===== src/rtl/mem_control_if.sv =====
// Bus bundle for the memory-access decoder: request fields from the ALU
// stage, same-cycle write/read strobes, and the registered load descriptor.
interface mem_control_if;
  logic [6:0]  opcode;
  logic [2:0]  Funct3;
  logic [31:0] A;
  logic [3:0]  Dmem_enable;
  logic [3:0]  Imem_enable;
  logic [3:0]  Io_trans;
  logic        Io_recv;
  logic        Ld_valid;
  logic [1:0]  Ld_src;
  logic [2:0]  Ld_funct3;
  logic [1:0]  Ld_offset;

  // Requester side: issues the access and consumes the strobes/descriptor.
  modport master (
    output opcode, Funct3, A,
    input  Dmem_enable, Imem_enable, Io_trans, Io_recv,
    input  Ld_valid, Ld_src, Ld_funct3, Ld_offset
  );

  // Decoder side.
  modport slave (
    input  opcode, Funct3, A,
    output Dmem_enable, Imem_enable, Io_trans, Io_recv,
    output Ld_valid, Ld_src, Ld_funct3, Ld_offset
  );
endinterface


===== src/rtl/mem_control.sv =====
// Memory-access decoder: combinational byte write enables for Dmem, Imem
// and IO plus an IO read strobe, and a one-cycle load descriptor that the
// writeback stage uses to pick and align load data.
module mem_control (
  input  logic         Clock,
  input  logic         Reset_n,
  mem_control_if.slave bus
);

  localparam logic [6:0] OPC_LOAD  = 7'b0000011;
  localparam logic [6:0] OPC_STORE = 7'b0100011;

  localparam logic [1:0] SRC_NONE = 2'b00;
  localparam logic [1:0] SRC_DMEM = 2'b01;
  localparam logic [1:0] SRC_IO   = 2'b10;

  logic       is_load;
  logic       is_store;
  logic       in_dmem;
  logic       in_imem;
  logic       in_io;
  logic       store_width_ok;
  logic       load_width_ok;
  logic [3:0] lane_mask;

  logic       ld_valid_reg,  ld_valid_next;
  logic [1:0] ld_src_reg,    ld_src_next;
  logic [2:0] ld_funct3_reg, ld_funct3_next;
  logic [1:0] ld_offset_reg, ld_offset_next;

  assign is_load  = (bus.opcode == OPC_LOAD);
  assign is_store = (bus.opcode == OPC_STORE);

  // Region 0011 aliases both Dmem and Imem, so the two decodes overlap.
  assign in_dmem = (bus.A[31:28] == 4'b0001) || (bus.A[31:28] == 4'b0011);
  assign in_imem = (bus.A[31:28] == 4'b0010) || (bus.A[31:28] == 4'b0011);
  assign in_io   = (bus.A[31:28] == 4'b1000);

  // Store width lane mask; halfword placement uses A[1] only.
  always_comb begin
    lane_mask      = 4'b0000;
    store_width_ok = 1'b0;
    case (bus.Funct3)
      3'b000: begin
        lane_mask      = 4'b0001 << bus.A[1:0];
        store_width_ok = 1'b1;
      end
      3'b001: begin
        lane_mask      = bus.A[1] ? 4'b1100 : 4'b0011;
        store_width_ok = 1'b1;
      end
      3'b010: begin
        lane_mask      = 4'b1111;
        store_width_ok = 1'b1;
      end
      default: begin
        lane_mask      = 4'b0000;
        store_width_ok = 1'b0;
      end
    endcase
  end

  assign load_width_ok = (bus.Funct3 == 3'b000) || (bus.Funct3 == 3'b001) ||
                         (bus.Funct3 == 3'b010) || (bus.Funct3 == 3'b100) ||
                         (bus.Funct3 == 3'b101);

  // Per-lane write enables; IO takes the whole word for any valid width.
  generate
    for (genvar gi = 0; gi < 4; gi++) begin : g_lane
      assign bus.Dmem_enable[gi] = is_store && in_dmem && lane_mask[gi];
      assign bus.Imem_enable[gi] = is_store && in_imem && lane_mask[gi];
      assign bus.Io_trans[gi]    = is_store && in_io && store_width_ok;
    end
  endgenerate

  assign bus.Io_recv = is_load && in_io;

  // Next load descriptor: only Dmem and IO are readable.
  always_comb begin
    ld_valid_next  = is_load && load_width_ok && (in_dmem || in_io);
    ld_src_next    = SRC_NONE;
    if (ld_valid_next) begin
      ld_src_next  = in_io ? SRC_IO : SRC_DMEM;
    end
    ld_funct3_next = bus.Funct3;
    ld_offset_next = bus.A[1:0];
  end

  // Descriptor register, rewritten every edge; reset wins over a load.
  always_ff @(posedge Clock) begin
    if (!Reset_n) begin
      ld_valid_reg  <= 1'b0;
      ld_src_reg    <= SRC_NONE;
      ld_funct3_reg <= 3'b000;
      ld_offset_reg <= 2'b00;
    end else begin
      ld_valid_reg  <= ld_valid_next;
      ld_src_reg    <= ld_src_next;
      ld_funct3_reg <= ld_funct3_next;
      ld_offset_reg <= ld_offset_next;
    end
  end

  assign bus.Ld_valid  = ld_valid_reg;
  assign bus.Ld_src    = ld_src_reg;
  assign bus.Ld_funct3 = ld_funct3_reg;
  assign bus.Ld_offset = ld_offset_reg;

endmodule


===== src/flat_wrapper.sv =====
// flat-port wrapper written by rule: the top's interface ports become plain ports
module mem_control_flat 
  (Clock, Reset_n, bus_opcode, bus_Funct3, bus_A, bus_Dmem_enable, bus_Imem_enable, bus_Io_trans, bus_Io_recv, bus_Ld_valid, bus_Ld_src, bus_Ld_funct3, bus_Ld_offset);
  mem_control_if bus_i ();
  input  logic Clock;
  input  logic Reset_n;
  input wire logic [$bits(bus_i.opcode)-1:0] bus_opcode;
  input wire logic [$bits(bus_i.Funct3)-1:0] bus_Funct3;
  input wire logic [$bits(bus_i.A)-1:0] bus_A;
  output wire logic [$bits(bus_i.Dmem_enable)-1:0] bus_Dmem_enable;
  output wire logic [$bits(bus_i.Imem_enable)-1:0] bus_Imem_enable;
  output wire logic [$bits(bus_i.Io_trans)-1:0] bus_Io_trans;
  output wire logic [$bits(bus_i.Io_recv)-1:0] bus_Io_recv;
  output wire logic [$bits(bus_i.Ld_valid)-1:0] bus_Ld_valid;
  output wire logic [$bits(bus_i.Ld_src)-1:0] bus_Ld_src;
  output wire logic [$bits(bus_i.Ld_funct3)-1:0] bus_Ld_funct3;
  output wire logic [$bits(bus_i.Ld_offset)-1:0] bus_Ld_offset;
  assign bus_i.opcode = bus_opcode;
  assign bus_i.Funct3 = bus_Funct3;
  assign bus_i.A = bus_A;
  assign bus_Dmem_enable = bus_i.Dmem_enable;
  assign bus_Imem_enable = bus_i.Imem_enable;
  assign bus_Io_trans = bus_i.Io_trans;
  assign bus_Io_recv = bus_i.Io_recv;
  assign bus_Ld_valid = bus_i.Ld_valid;
  assign bus_Ld_src = bus_i.Ld_src;
  assign bus_Ld_funct3 = bus_i.Ld_funct3;
  assign bus_Ld_offset = bus_i.Ld_offset;
  mem_control u_core (.Clock(Clock), .Reset_n(Reset_n), .bus(bus_i));
endmodule

===== config.mk =====
export PLATFORM = ihp-sg13g2
export DESIGN_NAME = mem_control_flat
export DESIGN_NICKNAME = d
export VERILOG_FILES = /design/src/rtl/mem_control_if.sv /design/src/rtl/mem_control.sv /design/src/flat_wrapper.sv
export SDC_FILE = /design/constraint.sdc
export NUM_CORES = 1
export LEC_CHECK = 0
export BUFFER_PORTS_ARGS = -buffer_cell sg13g2_buf_2
export CORE_AREA = 24 24 87 90
export CTS_CLUSTER_DIAMETER = 150
export DETAILED_ROUTE_END_ITERATION = 8
export DIE_AREA = 0 0 111 114
export SYNTH_ARGS = -nofsm -noshare
export SYNTH_HDL_FRONTEND = slang
export SYNTH_SLANG_ARGS = --single-unit
export TNS_END_PERCENT = 5

===== constraint.sdc =====
create_clock -name Clock -period 2.3 [get_ports Clock]
set_input_delay 0.69 -clock Clock [delete_from_list [all_inputs] [get_ports Clock]]
set_output_delay 0.69 -clock Clock [all_outputs]
set_load 0.01 [all_outputs]

==> Word level (Yosys, flattened, before mapping) <==
Index checks and enable logic that the tools add are counted.
{ "word_totals": {"ff_bits": 8, "out_inout_bits": 21, "input_bits": 44, "word_cells": 44} }
{ "classes": {"muxes": 4, "n_reduce_logical": 25, "shift": 1, "n_eq_ne": 10} }
{ "ops": {"columns": ["operator", "n"], "rows": [
  ["logical AND 1 bit", 15],
  ["case mux 4 bit (3 select lines)", 1],
  ["== test 4 x 2 -> 1 bit, second input constant", 2],
  ["== test 7 x 2 -> 1 bit, second input constant", 1],
  ["== test 7 x 6 -> 1 bit, second input constant", 1],
  ["logical OR 1 bit", 7],
  ["== test 3 bit, second input constant", 2],
  ["== test 4 x 1 -> 1 bit, second input constant", 1],
  ["== test 4 bit, second input constant", 1],
  ["two-way mux 4 bit", 1],
  ["left shift 1 x 2 -> 4 bit, first input constant", 1],
  ["== test 3 x 1 -> 1 bit, second input constant", 1],
  ["== test 3 x 2 -> 1 bit, second input constant", 1],
  ["logical NOT 3 bit", 1],
  ["OR reduction 3 bit", 1],
  ["two-way mux 2 bit", 1],
  ["AND reduction 2 bit", 1],
  ["two-way mux 1 bit", 1]
]} }

==> Longest topological paths before layout <==
Gate-level depths: netlist of run 1.
{ "logic_depth": {"ltp_word": 8, "mapped_depth": 5, "ltp_nobuf": 3} }

==> Worst setup path before layout of run 1 <==
Ideal clock, no wire load.
{ "synth_path": {"kind": "input port to output port", "startpoint": "input port bus_opcode[1]", "endpoint": "output port bus_Io_trans[1]", "cell_stages": 5, "setup_slack_ns": 0.249, "required_time_ns": 1.610, "arrival_ns": 1.361, "n_path_buf": 2, "path_cell_list": "nor2b_2 > nand4_1 > buf_4 > nor3_1 > buf_1"} }
{ "synth_between": {"elab_chain_cells": 3} }
{ "synth_lines": {"columns": ["element", "line", "source"], "rows": [
  ["from (decl)", "flat_wrapper.sv:7", "input wire logic [$bits(bus_i.opcode)-1:0] bus_opcode;"],
  ["== test 7 x 6 -> 1 bit", "mem_control.sv:32", "assign is_store = (bus.opcode == OPC_STORE);"],
  ["logical AND 1 bit (2 in a row)", null, null],
  ["to (decl)", "flat_wrapper.sv:12", "output wire logic [$bits(bus_i.Io_trans)-1:0] bus_Io_trans;"]
]} }
No other way between the ends.

==> Worst setup path after layout of run 1 <==
{ "layout_path": {"startpoint": "input port bus_opcode[1]", "endpoint": "output port bus_Dmem_enable[2]"} }
{ "layout_between": {"elab_chain_cells": 3} }
{ "layout_lines": {"columns": ["element", "line", "source"], "rows": [
  ["== test 7 x 6 -> 1 bit", "mem_control.sv:32", null],
  ["logical AND 1 bit (2 in a row)", "mem_control.sv:70", "assign bus.Dmem_enable[gi] = is_store && in_dmem && lane_mask[gi];"],
  ["to (decl)", "flat_wrapper.sv:10", "output wire logic [$bits(bus_i.Dmem_enable)-1:0] bus_Dmem_enable;"]
]} }
No other way between the ends.

==> metrics.yaml, run 1 <==
outcome: "finished, final reports clean"
synthToLayoutAreaGrowth_pct: 44.4
multi_input_area_um2: 399
cp-end-kind: "output pin"
grt_use_metal2_pct: 6.86
power_density_mw_per_mm2: 226
hold_path_class: "in2reg"
cts_hold_buf: 0
crit_chain: "buf_2, nor2b_2, nand4_1, buf_1, nor4_1, buf_2"
postCtsSetupRepairBufs: 0
regArea_um2: 392
grt_pass1_vias: 560
wl_um: 2680
synth.top_cell.area_share_pct: 45.3
crit_family: "simple AND/OR/NAND/NOR gates"
final-setup-viol-count: 0
drtIter0Drc: 40
max_freq_mhz: 457
fillers: 285
cp.required_ns: 1.61
well_tap_count: 0
finalNetCount: 148
grt_busiest_layer: "Metal2"
cts_root_buf: "buf_2"
ys_types: 23
path_clk_slew_ns: 0.05
drive_gt1_share_pct: 43.1
slew_violations: 0
min_period_ns: 2.19
p_leak_nw: 160
relSlewSlack_pct: 91.1
start_util_pct: 22.8
drc: 0
clock-sinks: 8
yosysSeqAreaShare_pct: 45.3
cap_violations: 0
io_buffer_count: 38
gp_congestion: 0.582
htree_levels: 1
drv_fanout: 0
synthCells: 58
grt_util_metal3_pct: 5.20
wl_per_cell_um: 26.2
cts_tree: "done"
antenna_found_initial: 0
cp-start-kind: "primary input"
ys.warnings.count: 1
die_w_um: 111
netlist_area_um2: 865
tightestPinTransition_ns: 0.223
coreArea_mm2: 0.00380
dpl.hpwl_um: 2370
cpMostUsedCell: "buf_2"
ant_nets: 0
grt_usage_pct: 2.97
crit_type: "in2out"
num_antenna_cells: 0
ys_ff_latch: 8
cp_max_fo: 8
period_share_pct: 95.0
worst_path_max_delay_cell: "nor4_1"
synth_largest_area_cell: "dfrbpq_1"
syn_area_per_cell_um2: 14.9
ir_drop_mv: 0.300
num_vias: 518
critPathMaxStageDelay_ns: 0.20
worst-path-stages: 6
clk_path_buf_depth: 2
avgViaCountPerCell: 5.08
hold_viol: 0
die-area_mm2: 0.0127
overflow: 0
finalCoreUtilization_pct: 32.9
grt_pass1_wl_um: 3890
whs_path_depth: 2
grt_start_max_net_pins: 9
synth.area.top_cells: "dfrbpq_1 45%, nor4_1 10%, and2_1 5.2%"
rsz0062_at_grt: "false"
fp-row-count: 16
use_metal4_pct: 0
firstDrtPassIters: 4
cts_buffers: 3
cts-resized-gates: 0
ios: 65
finalSetupTns_ns: 0
path_buf_inv: 3
cp.arrival_ns: 1.50
die_h_um: 114
==> Yosys cell counts <==
| cell type | instances |
|---|---|
| a21o_1 | 2 |
| a21oi_1 | 4 |
| and2_1 | 5 |
| and3_1 | 1 |
| buf_1 | 3 |
| buf_2 | 1 |
| buf_4 | 1 |
| dfrbpq_1 | 8 |
| inv_1 | 4 |
| nand2_1 | 1 |
| nand2b_1 | 1 |
| nand3_1 | 2 |
| nand3b_1 | 1 |
| nand4_1 | 2 |
| nor2_1 | 2 |
| nor2_2 | 1 |
| nor2b_1 | 1 |
| nor2b_2 | 2 |
| nor3_1 | 4 |
| nor4_1 | 8 |
| o21ai_1 | 2 |
| or2_1 | 1 |
| tiehi | 1 |
==> worst paths after layout <==
path	startpoint	to	slack, ns
worst max-delay path	bus_opcode[1]	bus_Dmem_enable[2]	0.11
worst min-delay path	bus_Funct3[2]	u_core.bus.Ld_funct3[2]	0.70
==> registers in the layout, indices dropped and copies added, names as in the netlist <==
name	count
u_core.bus.Ld_funct3	3
u_core.bus.Ld_offset	2
u_core.bus.Ld_src	2
u_core.bus.Ld_valid	1
==> kinds of logic (layout without fill, tap and decap cells) <==
kind of cell | Yosys count | after routing | synth area share (%)
and+or+nand+nor | 32 | 32 | 36.9
buffers and inverters | 9 | 46 | 7.76
AOI/OAI and AO/OA | 8 | 8 | 9.22
DFF | 8 | 8 | 45.3
other | 1 | 8 | 0.839
==> cells in the final DEF (no fill, tap or decap), types with 2 or more instances in the layout <==
cell / netlist / layout
buf_2: 1 / 41
nor4_1: 8 / 8
dfrbpq_1: 8 / 8
tiehi: 1 / 8
and2_1: 5 / 5
inv_1: 4 / 4
a21oi_1: 4 / 4
nor3_1: 4 / 4
a21o_1: 2 / 2
nor2b_2: 2 / 2
nand4_1: 2 / 2
nor2_1: 2 / 2
nand3_1: 2 / 2
o21ai_1: 2 / 2
==> power breakdown <==
| group | switching [W] | internal [W] |
|---|---|---|
| registers | 0.000000661 | 0.000192 |
| logic | 0.0000188 | 0.0000164 |
| clock network | 0.0000290 | 0.0000258 |
| total | 0.0000484 | 0.000234 |
==> cell type report <==
cell class	instances	share of cell area, %
multi-input cells	40	31.9
flip-flops and latches	8	31.3
repair buffers	39	28.2
tie cells	8	4.64
clock buffers	3	2.18
inverters	4	1.74
==> metrics by stage <==
step / instances / total power, W / hold slack, ns / setup slack, ns / area [um2]
after detailed placement: 99 / 0.000230 / 0.864 / 0.125 / 1220
after floorplan: 65 / 0.000211 / 0.777 / 0.249 / 916
after global routing: 102 / 0.000292 / 0.708 / 0.0448 / 1250
after global placement: 99 / 0.000228 / 0.858 / 0.159 / 1220
after CTS: 102 / 0.000283 / 0.698 / 0.126 / 1250
final: 102 / 0.000282 / 0.698 / 0.114 / 1250
==> layer usage <==
metal / part of all wire (%) / routed length (um)
Metal5: 0 / 0
Metal4: 0.37 / 10
Metal3: 51 / 1370
Metal2: 48 / 1300
Note: power is estimated with default switching activity, not from simulation.
==> run 2, diff against run 1 <==
--- a/config.mk
+++ b/config.mk
@@ -6,10 +6,13 @@
 export NUM_CORES = 1
 export LEC_CHECK = 0
 export BUFFER_PORTS_ARGS = -buffer_cell sg13g2_buf_2
-export CORE_AREA = 24 24 87 90
+export CELL_PAD_IN_SITES_DETAIL_PLACEMENT = 1
+export CELL_PAD_IN_SITES_GLOBAL_PLACEMENT = 2
+export CORE_MARGIN = 24
+export CORE_UTILIZATION = 18
 export CTS_CLUSTER_DIAMETER = 150
 export DETAILED_ROUTE_END_ITERATION = 8
-export DIE_AREA = 0 0 111 114
+export PLACE_DENSITY_LB_ADDON = 0.1
 export SYNTH_ARGS = -nofsm -noshare
 export SYNTH_HDL_FRONTEND = slang
 export SYNTH_SLANG_ARGS = --single-unit
==> metrics.yaml, run 2 (same netlist as run 1, synthesis figures left out) <==
outcome: "finished, final reports clean"
io_buffer_count: 38  # unchanged
dpl.hpwl_um: 2400  # +1.1%
fillers: 349  # +22%
max_freq_mhz: 463  # +1.3%
cp_max_fo: 8  # unchanged
largest_reg_flops: 3  # unchanged
antenna_found_initial: 0  # unchanged
cp.required_ns: 1.61  # about the same
layout_commonest_cell: "buf_2"
path_clk_slew_ns: 0.04  # about the same
num_vias: 502  # -3.1%
fin_ws_ns: 0.142  # +0.0281 ns
finalSetupTns_ns: 0  # unchanged
htree_levels: 1  # unchanged
power_density_mw_per_mm2: 224  # -0.78%
whs_path_depth: 2  # unchanged
drc: 0  # unchanged
cp-start-kind: "primary input"
dpl-instance-area_mm2: 0.00122  # unchanged
hold_path_class: "in2reg"
hold_viol: 0  # unchanged
dp.cells: 99  # unchanged
start_util_pct: 19.5  # -3.3 points
layout_common_cells: "41 x buf_2, 8 x nor4_1, 8 x dfrbpq_1, 8 x tiehi, 5 x and2_1"
multi_input_area_um2: 399  # unchanged
avgViaCountPerCell: 4.92  # -3.1%
cp.arrival_ns: 1.47  # -0.03 ns
drive_gt1_share_pct: 43.1  # unchanged
slew_violations: 0  # unchanged
postCtsSetupRepairBufs: 0  # unchanged
die-area_mm2: 0.0138  # +8.8%
grt_pass1_wl_um: 3920  # +0.93%
ant_nets: 0  # unchanged
fp-row-count: 17  # +1
grt_start_max_net_pins: 9  # unchanged
regArea_um2: 392  # unchanged
gp_congestion: 0.518  # -11%
ios: 65  # unchanged
drv_fanout: 0  # unchanged
grt_pass1_vias: 564  # +0.71%
clock-sinks: 8  # unchanged
die_w_um: 117  # +5.7%
wl_per_cell_um: 25.9  # -1.2%
ir_drop_mv: 0.448  # +50%
clk_path_buf_depth: 2  # unchanged
min_period_ns: 2.16  # -0.0281 ns
num_antenna_cells: 0  # unchanged
cts_root_buf: "buf_2"
coreArea_mm2: 0.00444  # +17%
cts-resized-gates: 0  # unchanged
overflow: 0  # unchanged
final_cells: 102  # unchanged
die_h_um: 117  # +2.9%
rsz0062_at_grt: "false"
grt_usage_pct: 2.74  # -0.22 points
wl_um: 2640  # -1.2%
cp-end-kind: "output pin"
finalNetCount: 148  # unchanged
cts_buffers: 3  # unchanged
drtIter0Drc: 26  # -35%
p_leak_nw: 195  # +22%
fin_area_mm2: 0.00125  # unchanged
synthToLayoutAreaGrowth_pct: 44.4  # unchanged
tightestPinTransition_ns: 0.211  # -0.0120 ns
cts_hold_buf: 0  # unchanged
well_tap_count: 0  # unchanged
crit_type: "in2out"
relSlewSlack_pct: 91.6  # +0.48 points
total_power_w: 0.000280  # -0.78%
cts_tree: "done"
firstDrtPassIters: 4  # unchanged
cap_violations: 0  # unchanged
final-setup-viol-count: 0  # unchanged
pre_cts_ws_ns: 0.130  # +0.00480 ns
period_share_pct: 93.8  # -1.2 points
[run 2: stage by stage]
step           hold WS, ns  util (%)
3_3_place_gp         0.859      27.5
4_1_cts              0.695      28.1
6_report             0.702      28.1
5_1_grt              0.685      28.1
2_1_floorplan        0.777         -
3_5_place_dp         0.858      27.5
[run 2: where the power goes]
group,internal (W),switching [W]
Sequential,0.000192,0.000000517
Combinational,0.0000164,0.0000184
Clock,0.0000257,0.0000272
[run 2: worst paths after layout]
path | from | end | slack (ns)
worst max-delay path | bus_opcode[1] | bus_Dmem_enable[2] | 0.14
worst min-delay path | bus_Funct3[2] | u_core.bus.Ld_funct3[2] | 0.70
[run 2: layout make-up]
class / count / share of cell area [%]
timing repair buffer: 39 / 28.2
inverter: 4 / 1.74
multi-input combinational: 40 / 31.9
sequential: 8 / 31.3
clock buffer: 3 / 2.18
tie: 8 / 4.64
[run 2: per-layer routing]
layer / part of all wire [%] / wire length [um] / global-route usage (%)
Metal5: 0 / 0 / 0
Metal4: 1.3 / 35 / 0
Metal3: 43 / 1140 / 4.31
Metal2: 56 / 1470 / 6.97
[run 2: worst max-delay path, cell delays in order]
cell	delay (ns)
buf_2	0.05
nor2b_2	0.10
nand4_1	0.14
buf_1	0.16
nor4_1	0.19
buf_2	0.13
==> run 3, diff against run 2 <==
--- a/config.mk
+++ b/config.mk
@@ -8,7 +8,7 @@
 export BUFFER_PORTS_ARGS = -buffer_cell sg13g2_buf_2
 export CELL_PAD_IN_SITES_DETAIL_PLACEMENT = 1
 export CELL_PAD_IN_SITES_GLOBAL_PLACEMENT = 2
-export CORE_MARGIN = 24
+export CORE_MARGIN = 25
 export CORE_UTILIZATION = 18
 export CTS_CLUSTER_DIAMETER = 150
 export DETAILED_ROUTE_END_ITERATION = 8
==> metrics.yaml, run 3 (same netlist as run 1, synthesis figures left out) <==
outcome: "finished, final reports clean"
crit_type: "in2out"
die-area_mm2: 0.0142  # +3.4%
hold_viol: 0  # unchanged
wl_metal4_um: 0  # -100%
tightestPinTransition_ns: 0.210  # -0.00102 ns
wl_per_cell_um: 26.7  # +3.0%
cp.arrival_ns: 1.48  # about the same
cts_buffers: 3  # unchanged
min_from: "bus_Funct3[2]"
layout_commonest_cell: "buf_2"
ios: 65  # unchanged
finalCoreUtilization_pct: 28.3  # +0.20 points
cts_root_buf: "buf_2"
firstDrtPassIters: 2  # -2
die_h_um: 119  # +1.7%
grt_pass1_vias: 592  # +5.0%
worst_path_max_delay_cell: "nor4_1"
p_leak_nw: 192  # -1.8%
rsz0062_at_grt: "false"
cp-start-kind: "primary input"
hold_slack_ns: 0.700  # -0.00206 ns
htree_levels: 1  # unchanged
ant_nets: 0  # unchanged
power_density_mw_per_mm2: 225  # +0.35%
postCtsSetupRepairBufs: 0  # unchanged
drt-metal2-wl_um: 1460  # -0.54%
slew_violations: 0  # unchanged
max_freq_mhz: 461  # -0.61%
clock-sinks: 8  # unchanged
grt_pass1_wl_um: 3880  # -1.1%
layout_common_cells: "41 x buf_2, 8 x nor4_1, 8 x dfrbpq_1, 8 x tiehi, 5 x and2_1"
die_w_um: 119  # +1.7%
ir_drop_mv: 0.222  # -50%
num_vias: 518  # +3.2%
final-setup-viol-count: 0  # unchanged
largest_reg_flops: 3  # unchanged
path_clk_slew_ns: 0.05  # about the same
grt_usage_pct: 2.65  # -0.088 points
drive_gt1_share_pct: 43.1  # unchanged
start_util_pct: 19.6  # +0.14 points
wl_metal3_um: 1260  # +11%
cts-resized-gates: 0  # unchanged
total_power_w: 0.000281  # +0.35%
drc: 0  # unchanged
cts_tree: "done"
crit_chain: "buf_2, nor2b_2, nand4_1, buf_1, nor4_1, buf_2"
coreArea_mm2: 0.00441  # -0.69%
finalNetCount: 148  # unchanged
dpl.hpwl_um: 2410  # +0.33%
cp_max_fo: 8  # unchanged
avgViaCountPerCell: 5.08  # +3.2%
num_antenna_cells: 0  # unchanged
antenna_found_initial: 0  # unchanged
gp_congestion: 0.495  # -4.4%
clk_path_buf_depth: 2  # unchanged
synthToLayoutAreaGrowth_pct: 44.4  # unchanged
drv_fanout: 0  # unchanged
grt_start_max_net_pins: 9  # unchanged
min_period_ns: 2.17  # +0.0133 ns
io_buffer_count: 38  # unchanged
cp.required_ns: 1.61  # about the same
critPathMaxStageDelay_ns: 0.18  # about the same
cp-end-kind: "output pin"
wl_um: 2720  # +3.0%
cpMostUsedCell: "buf_2"
crit_start: "bus_opcode[1]"
fp-row-count: 17  # unchanged
cap_violations: 0  # unchanged
finalSetupTns_ns: 0  # unchanged
period_share_pct: 94.4  # +0.58 points
well_tap_count: 0  # unchanged
hold_path_class: "in2reg"
relSlewSlack_pct: 91.6  # about the same
overflow: 0  # unchanged
drtIter0Drc: 30  # +15%
cts_hold_buf: 0  # unchanged
-- run 3: cell counts in the layout (fill, tap and decap cells not counted) --
Identical to the previous run, type by type.
-- run 3: critical path, delay by kind of cell --
family / cells / cell delay [ns]
and+or+nand+nor: 3 / 0.43
buffers and inverters: 3 / 0.35
-- run 3: metrics by stage --
| stage | cell area [um2] | setup WS (ns) | instances |
|---|---|---|---|
| 2_1_floorplan | 916 | 0.249 | 65 |
| 3_3_place_gp | 1220 | 0.148 | 99 |
| 3_5_place_dp | 1220 | 0.120 | 99 |
| 4_1_cts | 1250 | 0.111 | 102 |
| 5_1_grt | 1250 | 0.00194 | 102 |
| 6_report | 1250 | 0.129 | 102 |
-- run 3: final cells by class --
class                      instances  area, um2
clock buffer                       3       27.2
fill                             354       3160
inverter                           4       21.8
multi-input combinational         40        399
sequential                         8        392
tie                                8       58.1
timing repair buffer              39        352
-- run 3: final timing paths --
check                 cells past startpoint                 endpoint
worst max-delay path                      6       bus_Dmem_enable[1]
worst min-delay path                      2  u_core.bus.Ld_funct3[2]
-- run 3: layer usage --
layer	up-vias	part of all wire (%)	GRT usage (%)
Metal4	0	0	0
Metal3	0	46	4.47
Metal5	-	0	0
Metal2	229	54	6.35
Metal1	289	-	-
-- run 3: power by group --
part	total (W)	internal, W	switching [W]
Clock	0.0000539	0.0000257	0.0000280
Combinational	0.0000351	0.0000164	0.0000186
Sequential	0.000192	0.000192	0.000000509
